$ cat config.mk
export PLATFORM = asap7
export DESIGN_NAME = pc_sequencer
export DESIGN_NICKNAME = d
export VERILOG_FILES = /design/src/rtl/pc_sequencer.sv
export SDC_FILE = /design/constraint.sdc
export NUM_CORES = 1
export LEC_CHECK = 0
export BUFFER_PORTS_ARGS = -buffer_cell BUFx2_ASAP7_75t_R
export CAP_MARGIN = 20
export CORE_ASPECT_RATIO = 0.6
export CORE_MARGIN = 1.5
export CORE_UTILIZATION = 45
export CORNER = TC
export CTS_BUF_LIST = BUFx4_ASAP7_75t_R
export CTS_CLUSTER_SIZE = 25
export DETAILED_ROUTE_END_ITERATION = 10
export GPL_ROUTABILITY_DRIVEN = 0
export PLACE_DENSITY = 0.81
export REMOVE_ABC_BUFFERS = 1
export SLEW_MARGIN = 20
export SYNTH_ARGS = -nofsm -noshare
export SYNTH_HDL_FRONTEND = slang
export SYNTH_SLANG_ARGS = --single-unit
$ cat constraint.sdc
# times in ps, capacitances in fF
create_clock -name CLK -period 280 [get_ports CLK]
set_input_delay 28 -clock CLK [delete_from_list [all_inputs] [get_ports CLK]]
set_output_delay 28 -clock CLK [all_outputs]
set_load 2 [all_outputs]
$ cat src/rtl/pc_sequencer.sv
// pc_sequencer: next-PC selection with redirect priority, stall/halt control and fetch counting.
// Define PC_SEQ_REDIRECT_BUF_EN to buffer redirects that arrive while fetch is not advancing.
module pc_sequencer #(
  parameter logic [31:0] PC_INIT = 32'h0000_0000,
  parameter logic [31:0] PC_STEP = 32'd4
) (
  input  logic        CLK,
  input  logic        RST,
  input  logic [31:0] pc_out,
  input  logic        ihit,
  input  logic        stall,
  input  logic        br_taken,
  input  logic [31:0] br_target,
  input  logic        jmp,
  input  logic [31:0] jmp_target,
  input  logic        jr,
  input  logic [31:0] jr_target,
  input  logic        halt,
  output logic [31:0] pc_next,
  output logic        pcWEN,
  output logic        flush,
  output logic        halted,
  output logic        redirect_pending,
  output logic [31:0] fetch_count
);
  typedef enum logic {RUN, HALT} state_t;
  state_t state;
  logic run, live, advance, pend;
  logic [31:0] live_tgt, pend_tgt;
  assign run = (state == RUN) && !RST;
  assign live = jr | jmp | br_taken;
  assign live_tgt = jr ? jr_target : jmp ? jmp_target : br_target;
  assign advance = run & ihit & ~stall & ~halt;
  assign pcWEN = advance;
  assign flush = advance & (pend | live);
  assign pc_next = !advance ? pc_out : pend ? pend_tgt : live ? live_tgt : pc_out + PC_STEP;
  assign halted = state == HALT;
  assign redirect_pending = pend;
  always_ff @(posedge CLK or posedge RST)
    if (RST) begin
      state <= RUN;
      fetch_count <= '0;
    end else begin
      if (run && halt) state <= HALT;
      if (advance) fetch_count <= fetch_count + 32'd1;
    end
`ifdef PC_SEQ_REDIRECT_BUF_EN
  // Buffered redirect survives stalls; halt or the consuming advance clears it.
  always_ff @(posedge CLK or posedge RST)
    if (RST) begin
      pend <= 1'b0;
      pend_tgt <= PC_INIT;
    end else if (run && (halt || advance)) begin
      pend <= 1'b0;
    end else if (run && live) begin
      pend <= 1'b1;
      pend_tgt <= live_tgt;
    end
`else
  assign pend = 1'b0;
  assign pend_tgt = PC_INIT;
`endif
endmodule
Word level (Yosys, flattened, before mapping)
Index checks and enable logic that the tools add are counted.
{"block": "classes", "addsub": 2, "n_mux": 4, "bitwise_logic": 9, "n_reduce_logical": 3}
{"operator": "$mux 32", "n": 4}
{"operator": "$add 32x1->32 const B", "n": 1}
{"operator": "$add 32x3->32 const B", "n": 1}
{"operator": "$and 1x1->1", "n": 4}
{"operator": "$not 1->1", "n": 3}
{"operator": "$logic_and 1x1->1", "n": 2}
{"operator": "$or 1x1->1", "n": 2}
{"operator": "$logic_not 1->1", "n": 1}
{"block": "totals", "register_bits": 33, "in_bits": 136, "out_inout_bits": 68, "wordCells": 20}

Depth between registers and ports, before layout
Gate-level depths: netlist of run 1.
{"block": "logic_depth", "depth_word": 6, "depth_mapped": 7}

Least setup slack after synthesis of run 1
Ideal clock, no wire load.
{"block": "synth_path", "kind": "flip-flop to flip-flop", "from": "register fetch_count[11]", "to": "register fetch_count[28]", "setup_ps": 26.7, "arrival_time_ps": 283.9, "required_ps": 253.3, "setup_slack_ps": -30.6, "stages_incl_launch_ff": 6, "n_path_buf": 0, "period_less_slack_ps": 310.6, "path_cell_list": "DFFASRHQNx1 > OR4x1 > OR5x1 > OR4x1 > OR4x1 > XNOR2x1"}
{"block": "synth_via", "elab_chain_cells": 1}
{"item": "start, declared", "line": "24", "source": "output logic [31:0] fetch_count"}
{"item": "start signal, assigned", "line": "45", "source": "if (advance) fetch_count <= fetch_count + 32'd1;"}
{"item": "$add 32x1->32", "line": "45"}
Every way passes these cells.
A chain may end at the register's enable or synchronous reset.

Worst setup path after layout of run 1
{"block": "layout_path", "from": "register state, in the netlist halted", "to": "output pc_next[12]"}
{"block": "layout_via", "elab_chain_cells": 6}
{"item": "start, declared", "line": "27", "source": "state_t state;"}
{"item": "start signal, assigned", "line": "41", "source": "state <= RUN;"}
{"item": "start signal, assigned", "line": "44", "source": "if (run && halt) state <= HALT;"}
{"item": "$not 1->1", "line": "30", "source": "assign run = (state == RUN) && !RST;"}
{"item": "$logic_and 1x1->1", "line": "30"}
{"item": "$and 1x1->1 (3 in a row)", "line": "33", "source": "assign advance = run & ihit & ~stall & ~halt;"}
{"item": "$mux 32", "line": "36", "source": "assign pc_next = !advance ? pc_out : pend ? pend_tgt : live ? live_tgt : pc_out + PC_STEP;"}
{"item": "end, declared", "line": "19", "source": "output logic [31:0] pc_next,"}
Every way passes these cells.

==> impl_metrics.csv, run 1 <==
group,metric,value,unit
floorplanning,initial_core_util,0.4709,
timing,worst_slack,-76.12,ps
timing,drv_slew,0,
power,p_sw_frac,0.3593,
logic_synthesis,synth_cell_types,31,
clocking,cts_tree,"built",
timing,max_freq,2.808,GHz
setup_path,path_class,"register to output pin",
setup_path,r2r_slack,-49,ps
floorplanning,rows,30,
routing,wl_per_cell,2.370,microns
logic_synthesis,syn_area,53.55,sq um
timing,slew-limit-headroom,0.6899,
routing,drtAntennaViolNets,0,
floorplanning,core_area,113.7,sq um
logic_synthesis,synth_seq_cells,33,
logic_synthesis,synthCells,461,
clocking,clockBufferDepth,2,
floorplanning,die-area,195.6,sq um
setup_path,crit_path_start,"halted$_DFFE_PP0P_",
logic_synthesis,avgSynthCellArea,0.1162,sq um
clocking,numCtsBuffers,5,
power,combPwrFrac,0.459,
global_route,grt_first_pass_wirelength,2.901,mm
floorplanning,die_h,11.45,microns
timing,setup_violations,62,
timing,worst_slew_pin_slew,99.23,ps
global_route,grt.m2_usage,0.2496,
min_path,min_path_type,"input pin to register",
global_route,grt_max_degree,34,
finish,drive_gt1_frac,0.5302,
power,p_int,0.0002272,W
power,peakVddDrop,1.840,mV
finish,nets,897,
setup_path,rr_startpoint,"halted$_DFFE_PP0P_",
power,leakage,77.91,nW
setup_path,crit_required,252,ps
timing,hold_ws,10.64,ps
setup_path,r2r_end,"fetch_count[22]$_DFFE_PP0P_",
setup_path,reg2reg_depth,8,
global_route,first_global_vias,5752,
flow_run,cap_violations,0,
clocking,clkSinkCount,33,
power,pwr-share-clk,0.252,
logic_synthesis,yosysSeqAreaShare,0.2336,
floorplanning,die_w,17.08,microns
setup_path,crit_end,"pc_next[12]",
timing,hold_violations,0,
clocking,root_buffer,"BUFx4",
clocking,clock_latency,55,ps
logic_synthesis,yosysWarnings,1,
run_status,violations,"setup timing",
global_route,top_usage_layer,"M2",
routing,vias_per_cell,7.471,
setup_path,cp_max_fo,7,
setup_path,worstSetupEndpointType,"output pin",
timing,skew,3.211,ps
timing,rsz0062_at_grt,"yes",
setup_path,critPathArrivalTime,328,ps
routing,num_vias,6141,
routing,drc,0,
timing,fin_crit_sh,1.272,
run_status,status,"finished with violations",
clocking,clkTransAtPathRegs,20,ps
timing,finalCriticalPeriod,356.1,ps
global_route,grt_util_m4,0.05680,
finish,final_core_util,0.7105,
routing,drt_iter0_markers,224,
setup_path,start_kind,"register",
floorplanning,io_pins,204,
finish,num_antenna_cells,0,
routing,firstDrtPassIters,4,
global_route,grtUsageTotal,0.1143,
power,p_seq_frac,0.289,
timing,setup_tns,-2900,ps
routing,wirelength,1.948,mm
global_route,overflow,0,
clocking,htreeDepth,2,
power,power-per-cell-area,4390,nW/um^2
placed_design,place_hpwl,1.579,mm
global_route,grtUsagem3,0.2019,
power,switching_power,0.0001275,W
finish,area_growth,50.89,%
placed_design,port_buffers,202,
## final cells by class
| type | instances | area [sq um] |
|---|---|---|
| Clock inverter | 2 | 0.1312 |
| Multi-Input combinational cell | 321 | 35.79 |
| Timing Repair inverter | 1 | 0.05832 |
| Tap cell | 60 | 1.750 |
| Tie cell | 34 | 1.487 |
| Sequential cell | 33 | 12.51 |
| Timing Repair Buffer | 293 | 25.25 |
| Clock buffer | 6 | 0.6124 |
| Fill cell | 619 | 32.92 |
| Inverter | 72 | 3.208 |
## layout by cell type, fill, tap and decap left out, drive strengths merged
cell type,count
OA21,15
NOR3,1
AND2,28
DFFASRHQN,33
OR5,8
NAND2,9
AND4,19
OA211,5
NOR2,11
AND5,9
AO32,12
AO22,14
AND3,20
AOI211,1
BUF,299
AO221,26
INV,75
TIEHI,33
TIELO,1
AOI22,3
AOI21,10
OA22,2
AO21,33
OR4,20
OR2,17
XNOR2,29
OAI21,16
OR3,13
## cells in the mapped netlist
library cell	count	area, sq um
AOI22x1	3	0.4374
OA211x2	5	0.5832
NOR2x1	11	0.9623
TIEHIx1	1	0.04374
NOR3x1	1	0.1604
DFFASRHQNx1	33	12.51
AOI21x1	10	1.166
INVx2	1	0.05832
TIELOx1	1	0.04374
AND2x2	28	2.449
AOI211x1	1	0.1750
NAND2x1	9	0.7873
OA21x2	15	1.531
BUFx3	3	0.2624
AND3x1	20	1.750
AO221x1	26	3.791
XNOR2x1	2	0.3499
AND5x1	9	1.050
AO21x1	33	2.887
OR5x1	8	0.9331
XNOR2x2	27	4.330
AO32x1	12	1.400
BUFx2	30	2.187
OAI21x1	16	1.866
OR3x1	13	1.137
OR4x1	20	2.041
AND4x1	19	1.939
OA22x2	2	0.2916
AO22x1	14	1.837
INVx1	71	3.106
OR2x2	17	1.487
## flip-flops by register name, indices dropped and copies added (netlist names)
| signal | count |
|---|---|
| fetch_count | 32 |
| halted | 1 |
## cell families (layout without fill, tap and decap cells)
logic type | after synthesis | count (layout) | synth area share
simple gates | 155 | 155 | 0.2744
compound gates | 137 | 137 | 0.2981
buf+inv | 105 | 374 | 0.1048
flops | 33 | 33 | 0.2336
xor+xnor | 29 | 29 | 0.08739
other cells | 2 | 34 | 0.001634
## power by group through the flow
stage | sequential [W] | combinational [W] | clock [W]
2_1_floorplan | 0.000106 | 0.0000741 | 0
3_3_place_gp | 0.000105 | 0.000155 | 0
3_5_place_dp | 0.000105 | 0.000157 | 0
4_1_cts | 0.000102 | 0.000160 | 0.0000898
5_1_grt | 0.000103 | 0.000169 | 0.0000944
6_report | 0.000103 | 0.000163 | 0.0000895
## metal layers
layer / vias to the layer above / wire [microns]
M1: 2239 / -
M2: 3125 / 623
M3: 619 / 831
M4: 158 / 324
M5: 0 / 170
M6: 0 / 0
M7: - / 0
## worst min-delay path by stage
stage | cells after the start | startpoint | to | slack [ps]
finish | 3 | halt | halted$_DFFE_PP0P_ | 11
global route | 3 | halt | halted$_DFFE_PP0P_ | 8
CTS | 3 | halt | halted$_DFFE_PP0P_ | 9
detailed placement | 2 | halt | halted$_DFFE_PP0P_ | 54
global placement | 2 | halt | halted$_DFFE_PP0P_ | 54
floorplan | 1 | halt | halted$_DFFE_PP0P_ | 35
## critical path, cell delays in order, from the launching register on
cell and delay, ps:
DFFASRHQNx1 62, INVx2 12, OR5x1 56, INVx3 33, BUFx6f 28, BUFx6f 17, OAI21x1 9, AO221x1 32
BUFx3 22
## per-stage QoR
stage	std cells	worst slack, ps	power (W)	area (sq um)
after floorplan	460	-234.8	0.0001804	52.50
after global placement	789	-26.96	0.0002601	75.32
after detailed placement	789	-31.50	0.0002621	75.32
after CTS	817	-73.48	0.0003528	79.40
after global routing	822	-85.79	0.0003665	80.80
final	822	-76.12	0.0003547	80.80
## what timing repair did
| action | CTS | global route |
|---|---|---|
| pin swaps | 32 | 20 |
| hold buffers | 1 | 0 |
| endpoints found under the setup margin | 51 | 62 |
| endpoints found under the hold margin | 1 | 0 |
| gates cloned | 4 | 0 |
| resized for setup | 53 | 30 |
| setup buffers | 15 | 7 |
Note: power is estimated with default switching activity, not from simulation.
==> run 2, diff against run 1 <==
--- a/config.mk
+++ b/config.mk
@@ -8,7 +8,7 @@
 export BUFFER_PORTS_ARGS = -buffer_cell BUFx2_ASAP7_75t_R
 export CAP_MARGIN = 20
 export CORE_ASPECT_RATIO = 0.6
-export CORE_MARGIN = 1.5
+export CORE_MARGIN = 2
 export CORE_UTILIZATION = 45
 export CORNER = TC
 export CTS_BUF_LIST = BUFx4_ASAP7_75t_R
==> impl_metrics.csv, run 2 (synthesis gave the netlist of run 1 again) <==
group,metric,value,unit
timing,worst_slew_pin_slew,98.23,ps
clocking,clock_latency,56,ps
setup_path,slowest_delay,60,ps
power,p_total,0.0003492,W
finish,area_growth,48.79,%
setup_path,crit_required,252,ps
timing,worst_slack,-61.43,ps
finish,final_cell_mix,"BUFx2 (178), BUFx3 (78), INVx1 (69)",
floorplanning,die-area,225.1,sq um
setup_path,r2r_slack,-42,ps
setup_path,critPathArrivalTime,313,ps
timing,fin_crit_sh,1.219,
placed_design,dpl_worst_slack,-28.49,ps
timing,setup_violations,61,
power,p_sw_frac,0.3654,
routing,num_vias,6119,
clocking,numCtsBuffers,5,
floorplanning,die_h,12.45,microns
setup_path,reg2reg_depth,8,
floorplanning,die_w,18.08,microns
run_status,violations,"setup timing",
power,leakage,75.49,nW
timing,skew,3.431,ps
min_path,min_path_type,"input pin to register",
global_route,grt_max_degree,34,
flow_run,cap_violations,0,
setup_path,rr_startpoint,"halted$_DFFE_PP0P_",
finish,nFillCells,606,
finish,num_antenna_cells,0,
power,combPwrFrac,0.468,
finish,final_common_cell,"BUFx2",
clocking,cts_tree,"built",
setup_path,critPathSlowestCell,"DFFASRHQNx1",
setup_path,worstSetupEndpointType,"output pin",
global_route,overflow,0,
routing,firstDrtPassIters,4,
power,p_seq_frac,0.293,
clocking,clkTransAtPathRegs,20,ps
timing,slew-limit-headroom,0.6930,
finish,layout.cells.non_filler,814,
timing,drv_slew,0,
global_route,grtUsageTotal,0.1058,
routing,wirelength,2.052,mm
routing,wl_m2,629,microns
timing,rsz0062_at_grt,"yes",
power,switching_power,0.0001276,W
floorplanning,io_pins,204,
routing,wl_per_cell,2.521,microns
placed_design,place_inst,795,
placed_design,port_buffers,202,
routing,drc,0,
finish,top_register,"fetch_count",
power,peakVddDrop,1.811,mV
global_route,first_global_vias,5702,
clocking,htreeDepth,2,
setup_path,crit_path_start,"halted$_DFFE_PP0P_",
routing,drtAntennaViolNets,0,
timing,hold_violations,0,
run_status,status,"finished with violations",
clocking,root_buffer,"BUFx4",
setup_path,cp_max_fo,6,
clocking,clkSinkCount,33,
setup_path,crit_path_frequent_cell,"BUFx6f",
routing,vias_per_cell,7.517,
timing,max_freq,2.929,GHz
power,pwr-share-clk,0.239,
global_route,grt_first_pass_wirelength,3.033,mm
routing,wl_m3,826,microns
power,power-per-cell-area,4382,nW/um^2
setup_path,r2r_end,"fetch_count[25]$_DFFE_PP0P_",
placed_design,place_hpwl,1.723,mm
timing,setup_tns,-2398,ps
placed_design,placed_cell_area,75.90,sq um
finish,fin_area,79.68,sq um
finish,largest_register_ffs,32,
clocking,clockBufferDepth,2,
setup_path,start_kind,"register",
finish,drive_gt1_frac,0.5225,
routing,m4WireLength,376,microns
floorplanning,initial_core_util,0.4727,
setup_path,path_class,"register to output pin",
power,p_int,0.0002215,W
setup_path,crit_chain,"INVx2 > OR5x1 > INVx3 > BUFx6f > BUFx6f > OAI21x1 > AO22x1 > BUFx3",
floorplanning,rows,30,
finish,nets,890,
routing,drt_iter0_markers,185,
setup_path,crit_end,"pc_next[24]",
floorplanning,core_area,113.3,sq um
timing,finalCriticalPeriod,341.4,ps
==> run 2: metrics by stage <==
stage                     utilization  hold WS (ps)
after floorplan                     -         35.16
after global placement         0.6700         54.06
after detailed placement       0.6700         54.34
after CTS                      0.6940         2.733
after global routing           0.7033         3.234
final                          0.7033         3.917
==> run 2: worst min path at each step <==
stage          start  depth (start not counted)            endpoint  slack (ps)
2_1_floorplan   halt                          1  halted$_DFFE_PP0P_          35
3_3_place_gp    halt                          2  halted$_DFFE_PP0P_          54
3_5_place_dp    halt                          2  halted$_DFFE_PP0P_          54
4_1_cts          RST                          3  halted$_DFFE_PP0P_           3
5_1_grt          RST                          3  halted$_DFFE_PP0P_           3
6_report         RST                          3  halted$_DFFE_PP0P_           4
==> run 2: repair_timing <==
action / in CTS / in global routing
resized for setup: 47 / 26
setup endpoints to repair: 48 / 62
gates cloned: 1 / 0
hold buffers: 1 / 0
endpoints found under the hold margin: 1 / 0
pin swaps: 28 / 12
setup buffers: 8 / 3
==> run 2: worst max-delay path, delay by kind of cell, from the launching register on <==
kind	cells	cell delay, ps
compound gates	2	39
buf+inv	5	104
flops	1	60
simple gates	1	52
==> run 2: cell type report <==
cell class	instances	area, sq um	share of cell area
Timing Repair inverter	1	0.1166	0.001464
Inverter	72	3.222	0.04044
Timing Repair Buffer	286	24.38	0.3059
Tie cell	34	1.487	0.01866
Multi-Input combinational cell	321	35.56	0.4463
Sequential cell	33	12.51	0.1570
Clock buffer	5	0.5103	0.006404
Clock inverter	2	0.1458	0.001830
Tap cell	60	1.750	0.02196
==> run 2: per-layer routing <==
layer,vias to the layer above,GRT usage,share of wire
M2,3071,0.2196,0.31
M5,2,0.05706,0.11
M7,-,0,0
M3,656,0.1841,0.40
M6,0,0,0
M4,166,0.06274,0.18
M1,2224,-,-
==> run 2: power by group through the flow <==
stage	clock network [W]	registers (W)	logic [W]
after global placement	0	0.000105	0.000157
final	0.0000835	0.000102	0.000163
after CTS	0.0000836	0.000102	0.000162
after floorplan	0	0.000106	0.0000741
after global routing	0.0000891	0.000103	0.000171
after detailed placement	0	0.000105	0.000159
==> run 3, diff against run 2 <==
--- a/config.mk
+++ b/config.mk
@@ -17,6 +17,7 @@
 export GPL_ROUTABILITY_DRIVEN = 0
 export PLACE_DENSITY = 0.81
 export REMOVE_ABC_BUFFERS = 1
+export SETUP_SLACK_MARGIN = 20.0
 export SLEW_MARGIN = 20
 export SYNTH_ARGS = -nofsm -noshare
 export SYNTH_HDL_FRONTEND = slang
==> impl_metrics.csv, run 3 (synthesis gave the netlist of run 1 again) <==
group,metric,value,unit
clocking,clockBufferDepth,2,
finish,drive_gt1_frac,0.5245,
floorplanning,core_area,113.3,sq um
global_route,first_global_vias,5717,
routing,firstDrtPassIters,4,
routing,drtAntennaViolNets,0,
floorplanning,die-area,225.1,sq um
placed_design,port_buffers,202,
finish,num_antenna_cells,0,
setup_path,critical_path_buf_inv_count,5,
placed_design,placed_cell_area,75.90,sq um
setup_path,crit_family,"buffers and inverters",
floorplanning,io_pins,204,
run_status,violations,"setup timing",
timing,hold_violations,0,
placed_design,place_inst,795,
timing,setup_tns,-2396,ps
timing,worst_slack,-60.94,ps
placed_design,place_hpwl,1.723,mm
clocking,clkSinkCount,33,
timing,finalCriticalPeriod,340.9,ps
global_route,grt_first_pass_wirelength,3.036,mm
finish,nets,891,
timing,rsz0062_at_grt,"yes",
setup_path,start_kind,"register",
timing,worst_slew_pin_slew,99.05,ps
timing,max_freq,2.933,GHz
timing,slew-limit-headroom,0.6905,
power,leakage,76.28,nW
floorplanning,die_w,18.08,microns
power,p_total,0.0003498,W
finish,top_register,"fetch_count",
clocking,numCtsBuffers,5,
global_route,grtUsageTotal,0.1058,
floorplanning,rows,30,
finish,final_common_cell,"BUFx2",
routing,num_vias,6142,
global_route,overflow,0,
flow_run,cap_violations,0,
clocking,clkTransAtPathRegs,20,ps
setup_path,crit_required,252,ps
global_route,grt_max_degree,34,
setup_path,crit_chain,"INVx2 > OR5x1 > INVx3 > BUFx6f > BUFx6f > OAI21x1 > AO22x1 > BUFx3",
min_path,min_path_type,"input pin to register",
clocking,root_buffer,"BUFx4",
routing,drt_iter0_markers,189,
setup_path,path_class,"register to output pin",
timing,setup_violations,61,
clocking,htreeDepth,2,
finish,final_cell_mix,"BUFx2 (178), BUFx3 (77), INVx1 (69)",
clocking,clock_latency,56,ps
timing,skew,3.599,ps
setup_path,critPathSlowestCell,"DFFASRHQNx1",
finish,largest_register_ffs,32,
finish,layout.cells.non_filler,815,
routing,vias_per_cell,7.536,
clocking,cts_tree,"built",
floorplanning,initial_core_util,0.4727,
floorplanning,die_h,12.45,microns
setup_path,slowest_delay,60,ps
finish,area_growth,49.39,%
power,power-per-cell-area,4372,nW/um^2
timing,fin_crit_sh,1.218,
timing,hold_ws,4.020,ps
setup_path,critPathArrivalTime,313,ps
setup_path,worstSetupEndpointType,"output pin",
routing,drc,0,
power,peakVddDrop,1.823,mV
timing,drv_slew,0,
setup_path,crit_path_frequent_cell,"BUFx6f",
routing,wirelength,2.065,mm
routing,wl_per_cell,2.534,microns
finish,fin_area,80.00,sq um
setup_path,cp_max_fo,6,
run_status,status,"finished with violations",
==> run 3: changes by cell type in the layout (fill, tap and decap cells not counted), sizes merged <==
cell / change
BUF: +1
==> run 3: cell type report <==
class,instances,area [sq um]
multi-input cells,321,35.68
fillers,609,33.29
repair buffers,287,24.58
flip-flops and latches,33,12.51
inverters,72,3.222
well taps,60,1.750
tie cells,34,1.487
clock buffers,5,0.5103
clock inverters,2,0.1458
repair inverters,1,0.1166
==> run 3: metrics by stage <==
step                  util  setup WS [ps]
floorplan                -         -234.8
global placement    0.6700         -25.33
detailed placement  0.6700         -28.49
CTS                 0.6958         -58.69
global route        0.7062         -67.88
finish              0.7062         -60.94
==> run 3: path summary, 6_finish.rpt <==
kind	slack, ps	depth (start not counted)	start	to
min in group asynchronous	14	3	RST	fetch_count[20]$_DFFE_PP0P_
setup reg to reg	-42	8	halted$_DFFE_PP0P_	fetch_count[25]$_DFFE_PP0P_
setup / recovery	-61	8	halted$_DFFE_PP0P_	pc_next[24]
max in group asynchronous	238	3	RST	fetch_count[15]$_DFFE_PP0P_
hold reg to reg	69	2	halted$_DFFE_PP0P_	halted$_DFFE_PP0P_
hold / removal	4	3	RST	halted$_DFFE_PP0P_
==> run 3: what timing repair did <==
action                                  CTS  global route
setup buffers                             9             2
gates resized for setup                  48            29
pin swaps                                28            12
gates cloned                              1             0
hold buffers                              1             0
hold endpoints to repair                  1             0
endpoints found under the setup margin   60            64
==> run 3: layer usage <==
| metal | part of all wire | vias to the layer above | wire length (microns) | track usage |
|---|---|---|---|---|
| M4 | 0.18 | 163 | 368 | 0.06274 |
| M7 | 0 | - | 0 | 0 |
| M3 | 0.40 | 650 | 833 | 0.1844 |
| M1 | - | 2226 | - | - |
| M5 | 0.11 | 2 | 220 | 0.05706 |
| M2 | 0.31 | 3101 | 644 | 0.2198 |
| M6 | 0 | 0 | 0 | 0 |
==> run 3: power breakdown <==
part / switching, W / total [W] / internal [W]
registers: 0.00000389 / 0.000102 / 0.0000986
clock network: 0.0000487 / 0.0000836 / 0.0000349
logic: 0.0000757 / 0.000164 / 0.0000880
==> run 3: worst register-to-register path, delay by kind of cell, from the launching register on <==
family / cells / stage delay, ps
xor+xnor: 1 / 30
buf+inv: 4 / 88
flops: 1 / 60
simple gates: 3 / 130
